The PDK used here is IHP SG13G2 with a modified .lib file: the timing, capacitance and power values were changed, while the .lef, .gds and wire RC files are unchanged. All results below are for the modified .lib, and differ from what the original PDK gives.

--- src/rtl/regfile_pc_stack.sv ---
// Register file with a program counter aliased onto one register and a hardware return stack.
// Optional build macro ZERO_REG_EN: register 0 is hardwired to zero.
module regfile_pc_stack #(
    parameter int WIDTH       = 16,
    parameter int NUM_REGS    = 16,
    parameter int SELW        = $clog2(NUM_REGS),
    parameter int PC_INDEX    = 15,
    parameter int STACK_DEPTH = 8
) (
    input  logic                             clock,
    input  logic                             reset,
    input  logic                             pc_increment,
    input  logic                             call,
    input  logic                             ret,
    input  logic [WIDTH-1:0]                 call_target,
    input  logic [SELW-1:0]                  rd_a_sel,
    input  logic [SELW-1:0]                  rd_b_sel,
    output logic [WIDTH-1:0]                 rd_a_data,
    output logic [WIDTH-1:0]                 rd_b_data,
    input  logic                             wr_en,
    input  logic [SELW-1:0]                  wr_sel,
    input  logic [WIDTH-1:0]                 wr_data,
    input  logic                             wr_overflow,
    output logic [WIDTH-1:0]                 pc,
    output logic [$clog2(STACK_DEPTH+1)-1:0] stack_count,
    output logic                             stack_error,
    output logic [NUM_REGS-1:0]              signflag,
    output logic [NUM_REGS-1:0]              zeroflag,
    output logic [NUM_REGS-1:0]              overflow,
    output logic [NUM_REGS*WIDTH-1:0]        registers
);

    localparam int CNTW = $clog2(STACK_DEPTH + 1);
    localparam int PTRW = (STACK_DEPTH > 1) ? $clog2(STACK_DEPTH) : 1;
`ifdef ZERO_REG_EN
    localparam bit ZERO_REG = 1'b1;
`else
    localparam bit ZERO_REG = 1'b0;
`endif

    logic [WIDTH-1:0] regs  [NUM_REGS];
    logic [WIDTH-1:0] stack [STACK_DEPTH];
    logic [CNTW-1:0]  count;
    logic [PTRW-1:0]  push_ptr;
    logic [PTRW-1:0]  pop_ptr;
    logic [WIDTH-1:0] pc_cur;
    logic [WIDTH-1:0] pc_plus1;
    logic [WIDTH-1:0] pc_next;
    logic             stack_full;
    logic             stack_empty;
    logic             do_push;
    logic             do_pop;
    logic             err_set;
    logic             wr_active;

    assign pc_cur      = regs[PC_INDEX];
    assign pc_plus1    = pc_cur + WIDTH'(1);
    assign stack_full  = (count == CNTW'(STACK_DEPTH));
    assign stack_empty = (count == '0);
    assign push_ptr    = count[PTRW-1:0];
    assign pop_ptr     = push_ptr - PTRW'(1);
    assign do_push     = call && !ret && !stack_full;
    assign do_pop      = ret && !call && !stack_empty;
    assign err_set     = (call && ret) || (call && stack_full) || (ret && stack_empty);
    assign wr_active   = wr_en && !(ZERO_REG && (wr_sel == '0));

    // PC from the stack/increment path; a write to PC_INDEX overrides it below.
    always_comb begin
        pc_next = pc_cur;
        if (do_push)
            pc_next = call_target;
        else if (do_pop)
            pc_next = stack[pop_ptr];
        else if (call || ret)
            pc_next = pc_cur;
        else if (pc_increment)
            pc_next = pc_plus1;
    end

    always_ff @(posedge clock) begin
        if (reset) begin
            for (int i = 0; i < NUM_REGS; i++)
                regs[i] <= '0;
            count       <= '0;
            stack_error <= 1'b0;
            signflag    <= '0;
            zeroflag    <= '1;
            overflow    <= '0;
        end else begin
            regs[PC_INDEX] <= pc_next;
            if (do_push) begin
                stack[push_ptr] <= pc_plus1;
                count           <= count + CNTW'(1);
            end else if (do_pop) begin
                count <= count - CNTW'(1);
            end
            if (err_set)
                stack_error <= 1'b1;
            if (wr_active) begin
                regs[wr_sel]     <= wr_data;
                signflag[wr_sel] <= wr_data[WIDTH-1];
                zeroflag[wr_sel] <= (wr_data == '0);
                overflow[wr_sel] <= wr_overflow;
            end
        end
    end

    assign rd_a_data   = regs[rd_a_sel];
    assign rd_b_data   = regs[rd_b_sel];
    assign pc          = pc_cur;
    assign stack_count = count;

    for (genvar g = 0; g < NUM_REGS; g++) begin : g_flat
        assign registers[g*WIDTH +: WIDTH] = regs[g];
    end

endmodule

--- config.mk ---
export PLATFORM = ihp-sg13g2
export DESIGN_NAME = regfile_pc_stack
export DESIGN_NICKNAME = d
export VERILOG_FILES = /design/src/rtl/regfile_pc_stack.sv
export SDC_FILE = /design/constraint.sdc
export NUM_CORES = 1
export LEC_CHECK = 0
export BUFFER_PORTS_ARGS = -buffer_cell sg13g2_buf_2
export CORE_MARGIN = 24
export CORE_UTILIZATION = 52
export CTS_BUF_LIST = sg13g2_buf_4
export DETAILED_ROUTE_END_ITERATION = 10
export LIB_FILES = /design/modified/sg13g2_stdcell_typ_1p20V_25C.lib
export PLACE_DENSITY = 0.84
export SYNTH_ARGS = -nofsm -noshare
export SYNTH_HDL_FRONTEND = slang
export SYNTH_SLANG_ARGS = --single-unit
--- constraint.sdc ---
create_clock -name clock -period 1.75 [get_ports clock]
set_clock_uncertainty 0.2 [all_clocks]
set_input_delay 0.175 -clock clock [delete_from_list [all_inputs] [get_ports clock]]
set_output_delay 0.175 -clock clock [all_outputs]
set_load 0.02 [all_outputs]
--- ihp-sg13g2_excerpts/config.mk ---
# From ihp-sg13g2/config.mk (excerpt)
# A value set with ?= is a default, which the design's own settings replace.
export DONT_USE_CELLS += \
sg13g2_lgcp_1 \
sg13g2_sighold \
sg13g2_slgcp_1 \
sg13g2_dfrbp_2
export IO_PLACER_V ?= Metal2
export IO_PLACER_H ?= Metal3
export MIN_ROUTING_LAYER    ?= Metal2
export MAX_ROUTING_LAYER    ?= Metal5
--- ihp-sg13g2_excerpts/tech.lef ---
# From ihp-sg13g2/lef/sg13g2_tech.lef (excerpt)
LAYER Metal2
  TYPE ROUTING ;
  DIRECTION VERTICAL ;
  PITCH 0.48 ;
  WIDTH 0.20 ;
END Metal2
LAYER Metal3
  TYPE ROUTING ;
  DIRECTION HORIZONTAL ;
  PITCH 0.42 ;
  WIDTH 0.20 ;
END Metal3
LAYER Metal4
  TYPE ROUTING ;
  DIRECTION VERTICAL ;
  PITCH 0.48 ;
  WIDTH 0.20 ;
END Metal4
LAYER Metal5
  TYPE ROUTING ;
  DIRECTION HORIZONTAL ;
  PITCH 0.42 ;
  WIDTH 0.20 ;
END Metal5
# From ihp-sg13g2/lef/sg13g2_stdcell.lef (excerpt)
SITE CoreSite
  CLASS CORE ;
  SIZE 0.48 BY 3.78 ;
END CoreSite
--- ihp-sg13g2_excerpts/setRC.tcl ---
# From ihp-sg13g2/setRC.tcl (excerpt)
# kohm/um and pF/um, for estimates until the routed wires are extracted.
set_layer_rc -layer Metal2 -resistance 2.53519E-03 -capacitance 1.69121E-04
set_layer_rc -layer Metal3 -resistance 1.54329E-03 -capacitance 1.82832E-04
set_layer_rc -layer Metal4 -resistance 6.31424E-04 -capacitance 1.66454E-04
set_layer_rc -layer Metal5 -resistance 6.84051E-04 -capacitance 8.57431E-05
set_wire_rc -signal -resistance 2.07259E-03 -capacitance 1.73072E-04
set_wire_rc -clock -resistance 2.48603E-03 -capacitance 1.44812E-04
--- ihp-sg13g2_excerpts/modified/cells.lib ---
/* modified .lib: these are not the original PDK's values */
/* Excerpt of the modified library that the flow read. It holds, for a selection of cell families,
   the type with the most total area after synthesis. It also covers part of the worst setup path
   after synthesis. Delay tables are given for some arcs of that path, cut to the rows and columns
   near its slews and loads. Of an arc's conditions, only those that set its delay on the path are
   kept. The other tables are samples, cut to their first index points. Other cells, attributes and
   tables are omitted. */
/* /design/modified/sg13g2_stdcell_typ_1p20V_25C.lib (modified) */
library (sg13g2_stdcell_typ_1p20V_25C) {
  delay_model : table_lookup;
  capacitive_load_unit (1,pf);
  leakage_power_unit : "1pW";
  time_unit : "1ns";
  voltage_unit : "1V";
  nom_voltage : 1.2;
  power_lut_template (POWER_7x7ds1) {
    variable_1 : input_transition_time;
    variable_2 : total_output_net_capacitance;
  }
  lu_table_template (TIMING_DELAY_7x7ds1) {
    variable_1 : input_net_transition;
    variable_2 : total_output_net_capacitance;
  }
  power_lut_template (passive_POWER_7x1ds1) {
    variable_1 : input_transition_time;
  }
  cell (sg13g2_a22oi_1) {
    area : 10.8486;
    cell_leakage_power : 129.144;
    pin (Y) {
      direction : "output";
      function : "!((A1*A2)+(B1*B2))";
      timing () {
        related_pin : "A1";
        timing_sense : negative_unate;
        timing_type : combinational;
        when : "(A2 * B1)";
        cell_fall (TIMING_DELAY_7x7ds1) {
          index_1 ("0.0186, 0.0966");
          index_2 ("0.001, 0.0234");
          values ( \
            "0.0649536, 0.203918", \
            "0.111086, 0.265295" \
          );
        }
      }
      internal_power () {
        related_pin : "B2";
        rise_power (POWER_7x7ds1) {
          index_1 ("0.0186, 0.0966, 0.174");
          index_2 ("0.001, 0.0234");
          values ( \
            "0.0015775, 0.00172646", \
            "0.00141607, 0.00158862", \
            "0.00144802, 0.00157679" \
          );
        }
      }
    }
    pin (A1) {
      direction : "input";
      capacitance : 0.00431402;
    }
    pin (A2) {
      direction : "input";
      capacitance : 0.00430301;
    }
    pin (B1) {
      direction : "input";
      capacitance : 0.00422264;
    }
    pin (B2) {
      direction : "input";
      capacitance : 0.00419139;
    }
  }
  cell (sg13g2_and2_1) {
    area : 9.072;
    cell_leakage_power : 143.114;
    pin (X) {
      direction : "output";
      function : "(A*B)";
      timing () {
        related_pin : "A";
        timing_sense : positive_unate;
        timing_type : combinational;
        cell_rise (TIMING_DELAY_7x7ds1) {
          index_1 ("0.0186, 0.0966, 0.174");
          index_2 ("0.001, 0.0234");
          values ( \
            "0.0775681, 0.158046", \
            "0.11523, 0.196847", \
            "0.139945, 0.222528" \
          );
        }
      }
    }
    pin (A) {
      direction : "input";
      capacitance : 0.00287309;
    }
    pin (B) {
      direction : "input";
      capacitance : 0.00286582;
    }
  }
  cell (sg13g2_buf_1) {
    area : 7.2576;
    cell_leakage_power : 71.7061;
    pin (X) {
      direction : "output";
      function : "A";
    }
    pin (A) {
      direction : "input";
      capacitance : 0.00271607;
    }
  }
  cell (sg13g2_buf_4) {
    area : 14.5152;
    pin (X) {
      direction : "output";
      function : "A";
      timing () {
        related_pin : "A";
        timing_sense : positive_unate;
        timing_type : combinational;
        cell_rise (TIMING_DELAY_7x7ds1) {
          index_1 ("0.0186, 0.0966, 0.174, 0.3294");
          index_2 ("0.001, 0.0936");
          values ( \
            "0.0637764, 0.131825", \
            "0.101306, 0.170419", \
            "0.127862, 0.199201", \
            "0.167414, 0.243582" \
          );
        }
      }
    }
    pin (A) {
      direction : "input";
      capacitance : 0.00444258;
    }
  }
  cell (sg13g2_dfrbpq_1) {
    area : 48.9888;
    cell_leakage_power : 342.046;
    pin (Q) {
      direction : "output";
      function : "IQ";
      timing () {
        related_pin : "CLK";
        timing_sense : non_unate;
        timing_type : rising_edge;
        cell_rise (TIMING_DELAY_7x7ds1) {
          index_1 ("0.0186, 0.0966");
          index_2 ("0.0234, 0.039");
          values ( \
            "0.307963, 0.368172", \
            "0.360986, 0.421356" \
          );
        }
      }
    }
    pin (CLK) {
      direction : "input";
      capacitance : 0.0034621;
      internal_power () {
        rise_power (passive_POWER_7x1ds1) {
          index_1 ("0.0186, 0.0966, 0.174");
          values ( \
            "0.00596527, 0.00575667, 0.00577093" \
          );
        }
      }
    }
    pin (D) {
      direction : "input";
      capacitance : 0.00177452;
    }
    pin (RESET_B) {
      direction : "input";
      capacitance : 0.00635832;
    }
    ff (IQ,IQN) {
      clear : "RESET_B'";
      clocked_on : "CLK";
      next_state : "D";
    }
  }
  cell (sg13g2_inv_1) {
    area : 5.4432;
    cell_leakage_power : 39.692;
    pin (Y) {
      direction : "output";
      function : "!(A)";
      timing () {
        related_pin : "A";
        timing_sense : negative_unate;
        timing_type : combinational;
        cell_rise (TIMING_DELAY_7x7ds1) {
          index_1 ("0.0186, 0.0966");
          index_2 ("0.001, 0.0234");
          values ( \
            "0.0215929, 0.0891417", \
            "0.0418251, 0.133748" \
          );
        }
      }
    }
    pin (A) {
      direction : "input";
      capacitance : 0.00306817;
    }
  }
  cell (sg13g2_mux4_1) {
    area : 38.1024;
    cell_leakage_power : 269.685;
    pin (X) {
      direction : "output";
      function : "(A0*(!S0*!S1))+(A1*(S0*!S1))+(A2*(!S0*S1))+(A3*(S0*S1))";
      timing () {
        related_pin : "A0";
        timing_sense : positive_unate;
        timing_type : combinational;
        cell_rise (TIMING_DELAY_7x7ds1) {
          index_1 ("0.0186, 0.0966");
          index_2 ("0.001, 0.0234");
          values ( \
            "0.170491, 0.269297", \
            "0.211353, 0.310326" \
          );
        }
      }
      internal_power () {
        related_pin : "S1";
        rise_power (POWER_7x7ds1) {
          index_1 ("0.0186, 0.0966");
          index_2 ("0.001, 0.0234, 0.039");
          values ( \
            "0.00446188, 0.0046414, 0.00466882", \
            "0.00463792, 0.00485536, 0.00486964" \
          );
        }
      }
    }
    pin (A0) {
      direction : "input";
      capacitance : 0.00322758;
    }
    pin (A1) {
      direction : "input";
      capacitance : 0.0032013;
    }
    pin (A2) {
      direction : "input";
      capacitance : 0.00322602;
    }
    pin (A3) {
      direction : "input";
      capacitance : 0.00329766;
    }
    pin (S0) {
      direction : "input";
      capacitance : 0.00956858;
    }
    pin (S1) {
      direction : "input";
      capacitance : 0.00582094;
    }
  }
  cell (sg13g2_nand2_1) {
    area : 7.2576;
    cell_leakage_power : 43.0602;
    pin (Y) {
      direction : "output";
      function : "!(A*B)";
    }
    pin (A) {
      direction : "input";
      capacitance : 0.00314566;
    }
    pin (B) {
      direction : "input";
      capacitance : 0.00324615;
    }
  }
  cell (sg13g2_nand4_1) {
    area : 10.8864;
    pin (Y) {
      direction : "output";
      function : "!(A*B*C*D)";
      timing () {
        related_pin : "D";
        timing_sense : negative_unate;
        timing_type : combinational;
        cell_fall (TIMING_DELAY_7x7ds1) {
          index_1 ("0.0186, 0.0966, 0.174");
          index_2 ("0.001, 0.0234, 0.039");
          values ( \
            "0.122775, 0.386117, 0.56749", \
            "0.161015, 0.429178, 0.611085", \
            "0.18722, 0.463885, 0.646588" \
          );
        }
      }
    }
    pin (A) {
      direction : "input";
      capacitance : 0.00312942;
    }
    pin (B) {
      direction : "input";
      capacitance : 0.00328127;
    }
    pin (C) {
      direction : "input";
      capacitance : 0.00330169;
    }
    pin (D) {
      direction : "input";
      capacitance : 0.00326928;
    }
  }
  cell (sg13g2_nor2_1) {
    area : 7.2576;
    cell_leakage_power : 58.8757;
    pin (Y) {
      direction : "output";
      function : "!(A+B)";
    }
    pin (A) {
      direction : "input";
      capacitance : 0.00316231;
    }
    pin (B) {
      direction : "input";
      capacitance : 0.00303582;
    }
  }
  cell (sg13g2_nor3_1) {
    area : 9.072;
    pin (Y) {
      direction : "output";
      function : "!(A+B+C)";
      timing () {
        related_pin : "C";
        timing_sense : negative_unate;
        timing_type : combinational;
        cell_rise (TIMING_DELAY_7x7ds1) {
          index_1 ("0.0186, 0.0966");
          index_2 ("0.001, 0.0234, 0.039");
          values ( \
            "0.0467245, 0.217518, 0.333639", \
            "0.0679388, 0.242522, 0.3591" \
          );
        }
      }
    }
    pin (A) {
      direction : "input";
      capacitance : 0.00313142;
    }
    pin (B) {
      direction : "input";
      capacitance : 0.00314315;
    }
    pin (C) {
      direction : "input";
      capacitance : 0.00301471;
    }
  }
  cell (sg13g2_o21ai_1) {
    area : 9.072;
    cell_leakage_power : 136.771;
    pin (Y) {
      direction : "output";
      function : "!((A1+A2)*B1)";
      timing () {
        related_pin : "A1";
        timing_sense : negative_unate;
        timing_type : combinational;
        cell_rise (TIMING_DELAY_7x7ds1) {
          index_1 ("0.0186, 0.0966");
          index_2 ("0.001, 0.0234, 0.039");
          values ( \
            "0.0808782, 0.270589, 0.400491", \
            "0.115371, 0.309799, 0.440043" \
          );
        }
      }
    }
    pin (A1) {
      direction : "input";
      capacitance : 0.00472017;
    }
    pin (A2) {
      direction : "input";
      capacitance : 0.00467684;
    }
    pin (B1) {
      direction : "input";
      capacitance : 0.00449348;
    }
  }
  cell (sg13g2_or2_1) {
    area : 9.072;
    cell_leakage_power : 71.2349;
    pin (X) {
      direction : "output";
      function : "(A+B)";
    }
    pin (A) {
      direction : "input";
      capacitance : 0.00227125;
    }
    pin (B) {
      direction : "input";
      capacitance : 0.00211335;
    }
  }
  cell (sg13g2_or3_1) {
    area : 12.7008;
    pin (X) {
      direction : "output";
      function : "(A+B+C)";
      timing () {
        related_pin : "B";
        timing_sense : positive_unate;
        timing_type : combinational;
        cell_fall (TIMING_DELAY_7x7ds1) {
          index_1 ("0.0186, 0.0966");
          index_2 ("0.001, 0.0234");
          values ( \
            "0.181912, 0.288393", \
            "0.221906, 0.328768" \
          );
        }
      }
    }
    pin (A) {
      direction : "input";
      capacitance : 0.00238669;
    }
    pin (B) {
      direction : "input";
      capacitance : 0.00232542;
    }
    pin (C) {
      direction : "input";
      capacitance : 0.00221083;
    }
  }
  cell (sg13g2_tiehi) {
    area : 7.2576;
    cell_leakage_power : 29.6137;
    pin (L_HI) {
      direction : "output";
      function : "1";
    }
  }
  cell (sg13g2_xnor2_1) {
    area : 14.5152;
    cell_leakage_power : 185.029;
    pin (Y) {
      direction : "output";
      function : "!(A^B)";
      timing () {
        related_pin : "B";
        timing_sense : positive_unate;
        timing_type : combinational;
        when : "A";
        cell_rise (TIMING_DELAY_7x7ds1) {
          index_1 ("0.0966, 0.174");
          index_2 ("0.001, 0.0234");
          values ( \
            "0.119394, 0.200708", \
            "0.144798, 0.227176" \
          );
        }
      }
    }
    pin (A) {
      direction : "input";
      capacitance : 0.00646506;
    }
    pin (B) {
      direction : "input";
      capacitance : 0.00585156;
    }
  }
}
(results with the modified .lib)
# Word-level counts from Yosys, hierarchy flattened
# Memories as Yosys holds them, arrays and structs flattened.
# Index checks and enable logic that the tools add are counted.
# totals
ff_bits,53
mem_bits_rw,384
input_bits,51
out_inout_bits,357
word_cells,62
n_memories,2
# classes
addsub,4
magnitude_cmp,2
eq_ne,2
n_mux,24
bitwise,4
reduce_logical,19
# memory_table
name,depth,word_bits,rd,rd_clocked_by_memory_dff,write_ports,line_no,rtl
regs,16,16,18,0,16,41,logic [WIDTH-1:0] regs [NUM_REGS];
stack,8,16,1,0,1,42,logic [WIDTH-1:0] stack [STACK_DEPTH];
# ops
op,count
16-bit two-way mux,6
16-bit bitwise mux,3
16-bit by 1-bit adder with 16-bit output (second input constant),1
16-bit zero test,1
16-bit OR reduction,1
4-bit two-way mux,3
1-bit two-way mux,11
1-bit logical AND,8
4-bit by 5-bit less-than comparator with 1-bit output (second input constant),1
4-bit by 1-bit adder with 4-bit output (second input constant),1
1-bit demux with 4-bit select,1
4-bit equality test (first input constant),1
4-bit equality test (second input constant),1
4-bit by 1-bit >= comparator with 1-bit output (second input constant),1
1-bit zero test,4
4-bit zero test,1
4-bit by 1-bit subtractor with 4-bit output (second input constant),1
1-bit logical OR,3
3-bit by 1-bit subtractor with 3-bit output (second input constant),1
1-bit AND,2
2-bit nonzero test,1
1-bit NOT,1
1-bit bitwise OR,1

# Longest topological paths before layout
# logic_depth
depth_word,6
depth_mapped,11
mapped_depth_nobuf,6

# Worst setup path after synthesis
# No wires, ideal clock.
# synth_timing
path_kind,reg2reg
start,mem regs[15][9]
end,mem regs[15][14]
setup_time_ps,196
arrival_time_ps,1551
t_required_ps,1354
setup_slack_ps,-196
stages_incl_launch_ff,11
n_path_buf,4
synth_period_minus_slack_ps,1946
path_cell_list,dfrbpq_1 buf_4 nand4_1 buf_2 or3_1 buf_1 nor3_1 xnor2_1 buf_4 nand2b_1 a22oi_1
# synth_lines
element,line_no
"start, declared",41

# Cells and area after synthesis, for the excerpt's cell types
# synth_cell_usage
cell,count,area_um2
dfrbpq_1,437,21408.1
mux4_1,181,6896.5
a22oi_1,308,3341.4
inv_1,297,1616.6
o21ai_1,136,1233.8
buf_1,160,1161.2
nand2_1,144,1045.1
nor2_1,57,413.7
buf_4,22,319.3
nor3_1,24,217.7
xnor2_1,15,217.7
and2_1,11,99.8
or2_1,7,63.5
nand4_1,5,54.4
or3_1,2,25.4
tiehi,1,7.3
other types (21),264,2812.3
all cells,2071,40933.9

# Worst setup path after synthesis, arc by arc
# No wires, ideal clock.
# synth_path_start
path_kind,reg2reg
launch_clock_arrival_ns,0.0000
# synth_arcs
cell,arc,edges,input_slew_ns,fanout,output_load_pF,cell_delay_ns,t_out_ns
dfrbpq_1,CLK to Q,rise to rise,0.0000,3,0.0274,0.3107,0.3107
buf_4,A to X,rise to rise,0.1655,5,0.0209,0.1402,0.4509
nand4_1,D to Y,rise to fall,0.0400,1,0.0031,0.1579,0.6088
buf_2,A to X,fall to fall,0.1127,5,0.0142,0.1085,0.7173
or3_1,B to X,fall to fall,0.0340,1,0.0027,0.1978,0.9151
buf_1,A to X,fall to fall,0.0486,3,0.0092,0.0770,0.9922
nor3_1,C to Y,fall to rise,0.0350,1,0.0059,0.0886,1.0807
xnor2_1,B to Y,rise to rise,0.0995,1,0.0046,0.1335,1.2143
buf_4,A to X,rise to rise,0.0957,9,0.0401,0.1301,1.3443
nand2b_1,A_N to Y,rise to rise,0.0526,1,0.0043,0.1129,1.4572
a22oi_1,A1 to Y,rise to fall,0.0583,1,0.0018,0.0936,1.5508
# synth_path_end
arrival_time_ns,1.5508
t_required_ns,1.3544
setup_slack_ns,-0.1964

(results with the modified .lib)
==> results.py <==
metrics = {
    "die": {
        "die_h_um": 329,
        "initial_core_util_pct": 52.9,
        "core_um2": 77400,
        "die_w_um": 329,
        "rows": 73,
        "tapCellCount": 0,
        "ios": 408,
        "die_area_um2": 108000,
    },
    "logic_synthesis": {
        "synth_cell_types": 37,
        "synth_top_cell_by_area": "dfrbpq_1",
        "synthFlopType": "dfrbpq_1",
        "synth-seq-area-share_pct": 52.3,
        "synth_top_area_share_pct": 52.3,
        "synth_area_leaders": "dfrbpq_1 52%, mux4_1 17%, a22oi_1 8.2%, inv_1 3.9%, o21ai_1 3.0%",
        "ys_ff_latch": 437,
        "netlist_instances": 2071,
        "postSynthAreaPerCell_um2": 19.8,
        "yosysWarnings": 1,
        "mappedNetlistArea_um2": 40900,
    },
    "critical_path": {
        "crit_slowest_cell": "dfrbpq_2",
        "critPathTopFamily": "simple AND/OR/NAND/NOR gates",
        "cp_cell_sequence": "nand4_1 > buf_4 > buf_8 > buf_8 > buf_16 > nor4_2 > xnor2_1 > nand2b_1 > and3_1 > o21ai_1",
        "crit_top_cell": "buf_8",
        "cp_data_arrival_time_ps": 2260,
        "endpoint_kind": "flop",
        "critPathBufInv": 4,
        "critPathLaunchType": "flop",
        "r2r_slack_ps": -480,
        "crit_type": "reg2reg",
        "max_stage_delay_ps": 330,
        "critPathRequiredTime_ps": 1780,
        "cp_max_fo": 4,
    },
    "finish": {
        "area_delta_synth_final_pct": 36.1,
        "nNetsFinal": 3378,
        "fillers": 2764,
        "final_cell_mix": "520 x buf_2, 437 x tiehi, 376 x dfrbpq_1",
        "num_antenna_cells": 0,
        "fin_area_um2": 55700,
        "final_common_cell": "buf_2",
        "final_core_util_pct": 72.1,
        "drive_gt1_share_pct": 31.0,
    },
    "grt": {
        "grt_max_degree": 17,
        "gr-total-overflow": 0,
        "grt_pass1_vias": 21800,
        "track_usage_pct": 15.9,
        "grt_pass1_wl_um": 190000,
        "antenna_found_initial": 0,
    },
    "placement": {
        "io_buffers": 407,
        "place_congestion": 0.612,
        "dpl_cell_area_um2": 50500,
        "dp_hpwl_um": 101000,
    },
    "sta": {
        "fin_crit_sh_pct": 127,
        "post-route-min-period_ps": 2230,
        "slew_viol_final": 0,
        "slew_headroom_pct": 86.0,
        "drv_fanout": 1,
        "finalSetupViolCount": 179,
        "worst_slew_pin_slew_ps": 351,
        "max_freq_ghz": 0.449,
        "setup_ws_ps": -479,
        "hold_viol": 0,
        "rsz0062_at_grt": "yes",
    },
    "power": {
        "vdd_drop_max_mv": 7.72,
        "powerDensity_nw_per_um2": 295,
        "p_leak_nw": 1080,
    },
    "clock_network": {
        "clock-root-buffer": "buf_4",
        "clk_latency_ps": 460,
        "cts_tree": "built",
        "htree_levels": 4,
        "cts.path.max_buffers": 3,
        "clk_pin_slew_ps": 60,
        "clock-sinks": 437,
        "cts_made_buffers": 86,
    },
    "route": {
        "drc": 0,
        "via_count": 24100,
        "drtIter0Drc": 3048,
        "routedWlPerCell_um": 43.3,
        "via_per_inst": 7.14,
        "firstDrtPassIters": 5,
        "ant_nets": 0,
        "wl_um": 146000,
    },
    "min_path": {
        "hold_class": "in2reg",
    },
    "run_status": {
        "status": "finished, violations left",
        "violations": "fanout limit, setup timing",
    },
    "flow_run": {
        "cap_violations": 0,
    },
}
cells by family (layout without fill, tap and decap cells):
family,count (synthesis),count (layout),share of synthesized area [%]
muxes,194,194,17.4
DFF,437,437,52.3
AOI/OAI and AO/OA,537,537,13.4
other,1,437,0.0177
xor gates and xnor gates,19,19,0.674
buffers and inverters,565,1436,9.74
and+or+nand+nor,318,318,6.45
report_power, final:
part	internal (mW)	total, mW	switching (mW)
combinational	1.29	3.43	2.14
clock	1.90	5.00	3.10
sequential	7.64	8.03	0.394
total	10.8	16.5	5.64
cell type report:
type | count | area (um2) | share of cell area (%)
clock inverter | 42 | 265 | 0.475
timing repair buffer | 1000 | 11500 | 20.7
multi-input combinational | 1068 | 16200 | 29.1
tie | 437 | 3170 | 5.69
clock buffer | 97 | 1410 | 2.53
sequential | 437 | 21500 | 38.6
inverter | 297 | 1620 | 2.91
synth_stat cells, types with 3 or more instances:
cell type  count
a21o_1         6
a21oi_1       79
a221oi_1       6
a22oi_1      308
and2_1        11
and3_1         4
buf_1        160
buf_2         80
buf_4         22
buf_8          5
dfrbpq_1     437
inv_1        297
mux2_1        13
mux4_1       181
nand2_1      144
nand2_2        4
nand2b_1      13
nand3_1       10
nand3b_1       4
nand4_1        5
nor2_1        57
nor2b_1       17
nor3_1        24
nor3_2         3
nor4_1         9
o21ai_1      136
or2_1          7
xnor2_1       15
xor2_1         4
routing by layer:
| layer | track usage [%] | wire [um] | vias to the layer above |
|---|---|---|---|
| Metal5 | 0.0540 | 607 | - |
| Metal3 | 22.5 | 56000 | 2505 |
| Metal4 | 4.24 | 25700 | 96 |
| Metal1 | - | - | 9981 |
| Metal2 | 38.8 | 64100 | 11600 |
final timing paths:
kind,startpoint,end,cells after the start
setup / recovery,regs[15][3],regs[15][13],10
hold / removal,wr_data[6],regs[13][6],4
setup reg to reg,regs[15][3],regs[15][13],10
hold reg to reg,stack[5][9],stack[5][9],2
state kept, by name (all words and copies together), names as in the netlist:
register	count
signflag	16
stack_error	1
zeroflag	16
overflow	16
regs	256
stack_count	4
stack	128
tightest hold or removal path: stages:
cell	delay [ps]
buf_2	90
buf_1	190
a22oi_1	140
inv_1	40
per-stage QoR:
step | cells | hold WS [ps] | setup WS [ps] | power (mW) | setup TNS, ps
after floorplan | 2507 | 177 | -114 | 9.63 | -963
after global placement | 3113 | 189 | -173 | 10.5 | -4080
after detailed placement | 3114 | 202 | -247 | 10.6 | -12320
after CTS | 3318 | 6.07 | -195 | 15.5 | -7060
after global routing | 3378 | 17.1 | -500 | 16.9 | -43380
final | 3378 | 39.5 | -479 | 16.5 | -32560
what timing repair did:
| item | in CTS | in global routing |
|---|---|---|
| resized for setup | 219 | 196 |
| setup buffers | 45 | 71 |
| cloned | 0 | 0 |
| hold buffers | 23 | 0 |
| pin swaps | 63 | 82 |
| hold endpoints to repair | 86 | 0 |
| setup endpoints to repair | 161 | 187 |
Note: power is estimated with default switching activity, not from simulation.
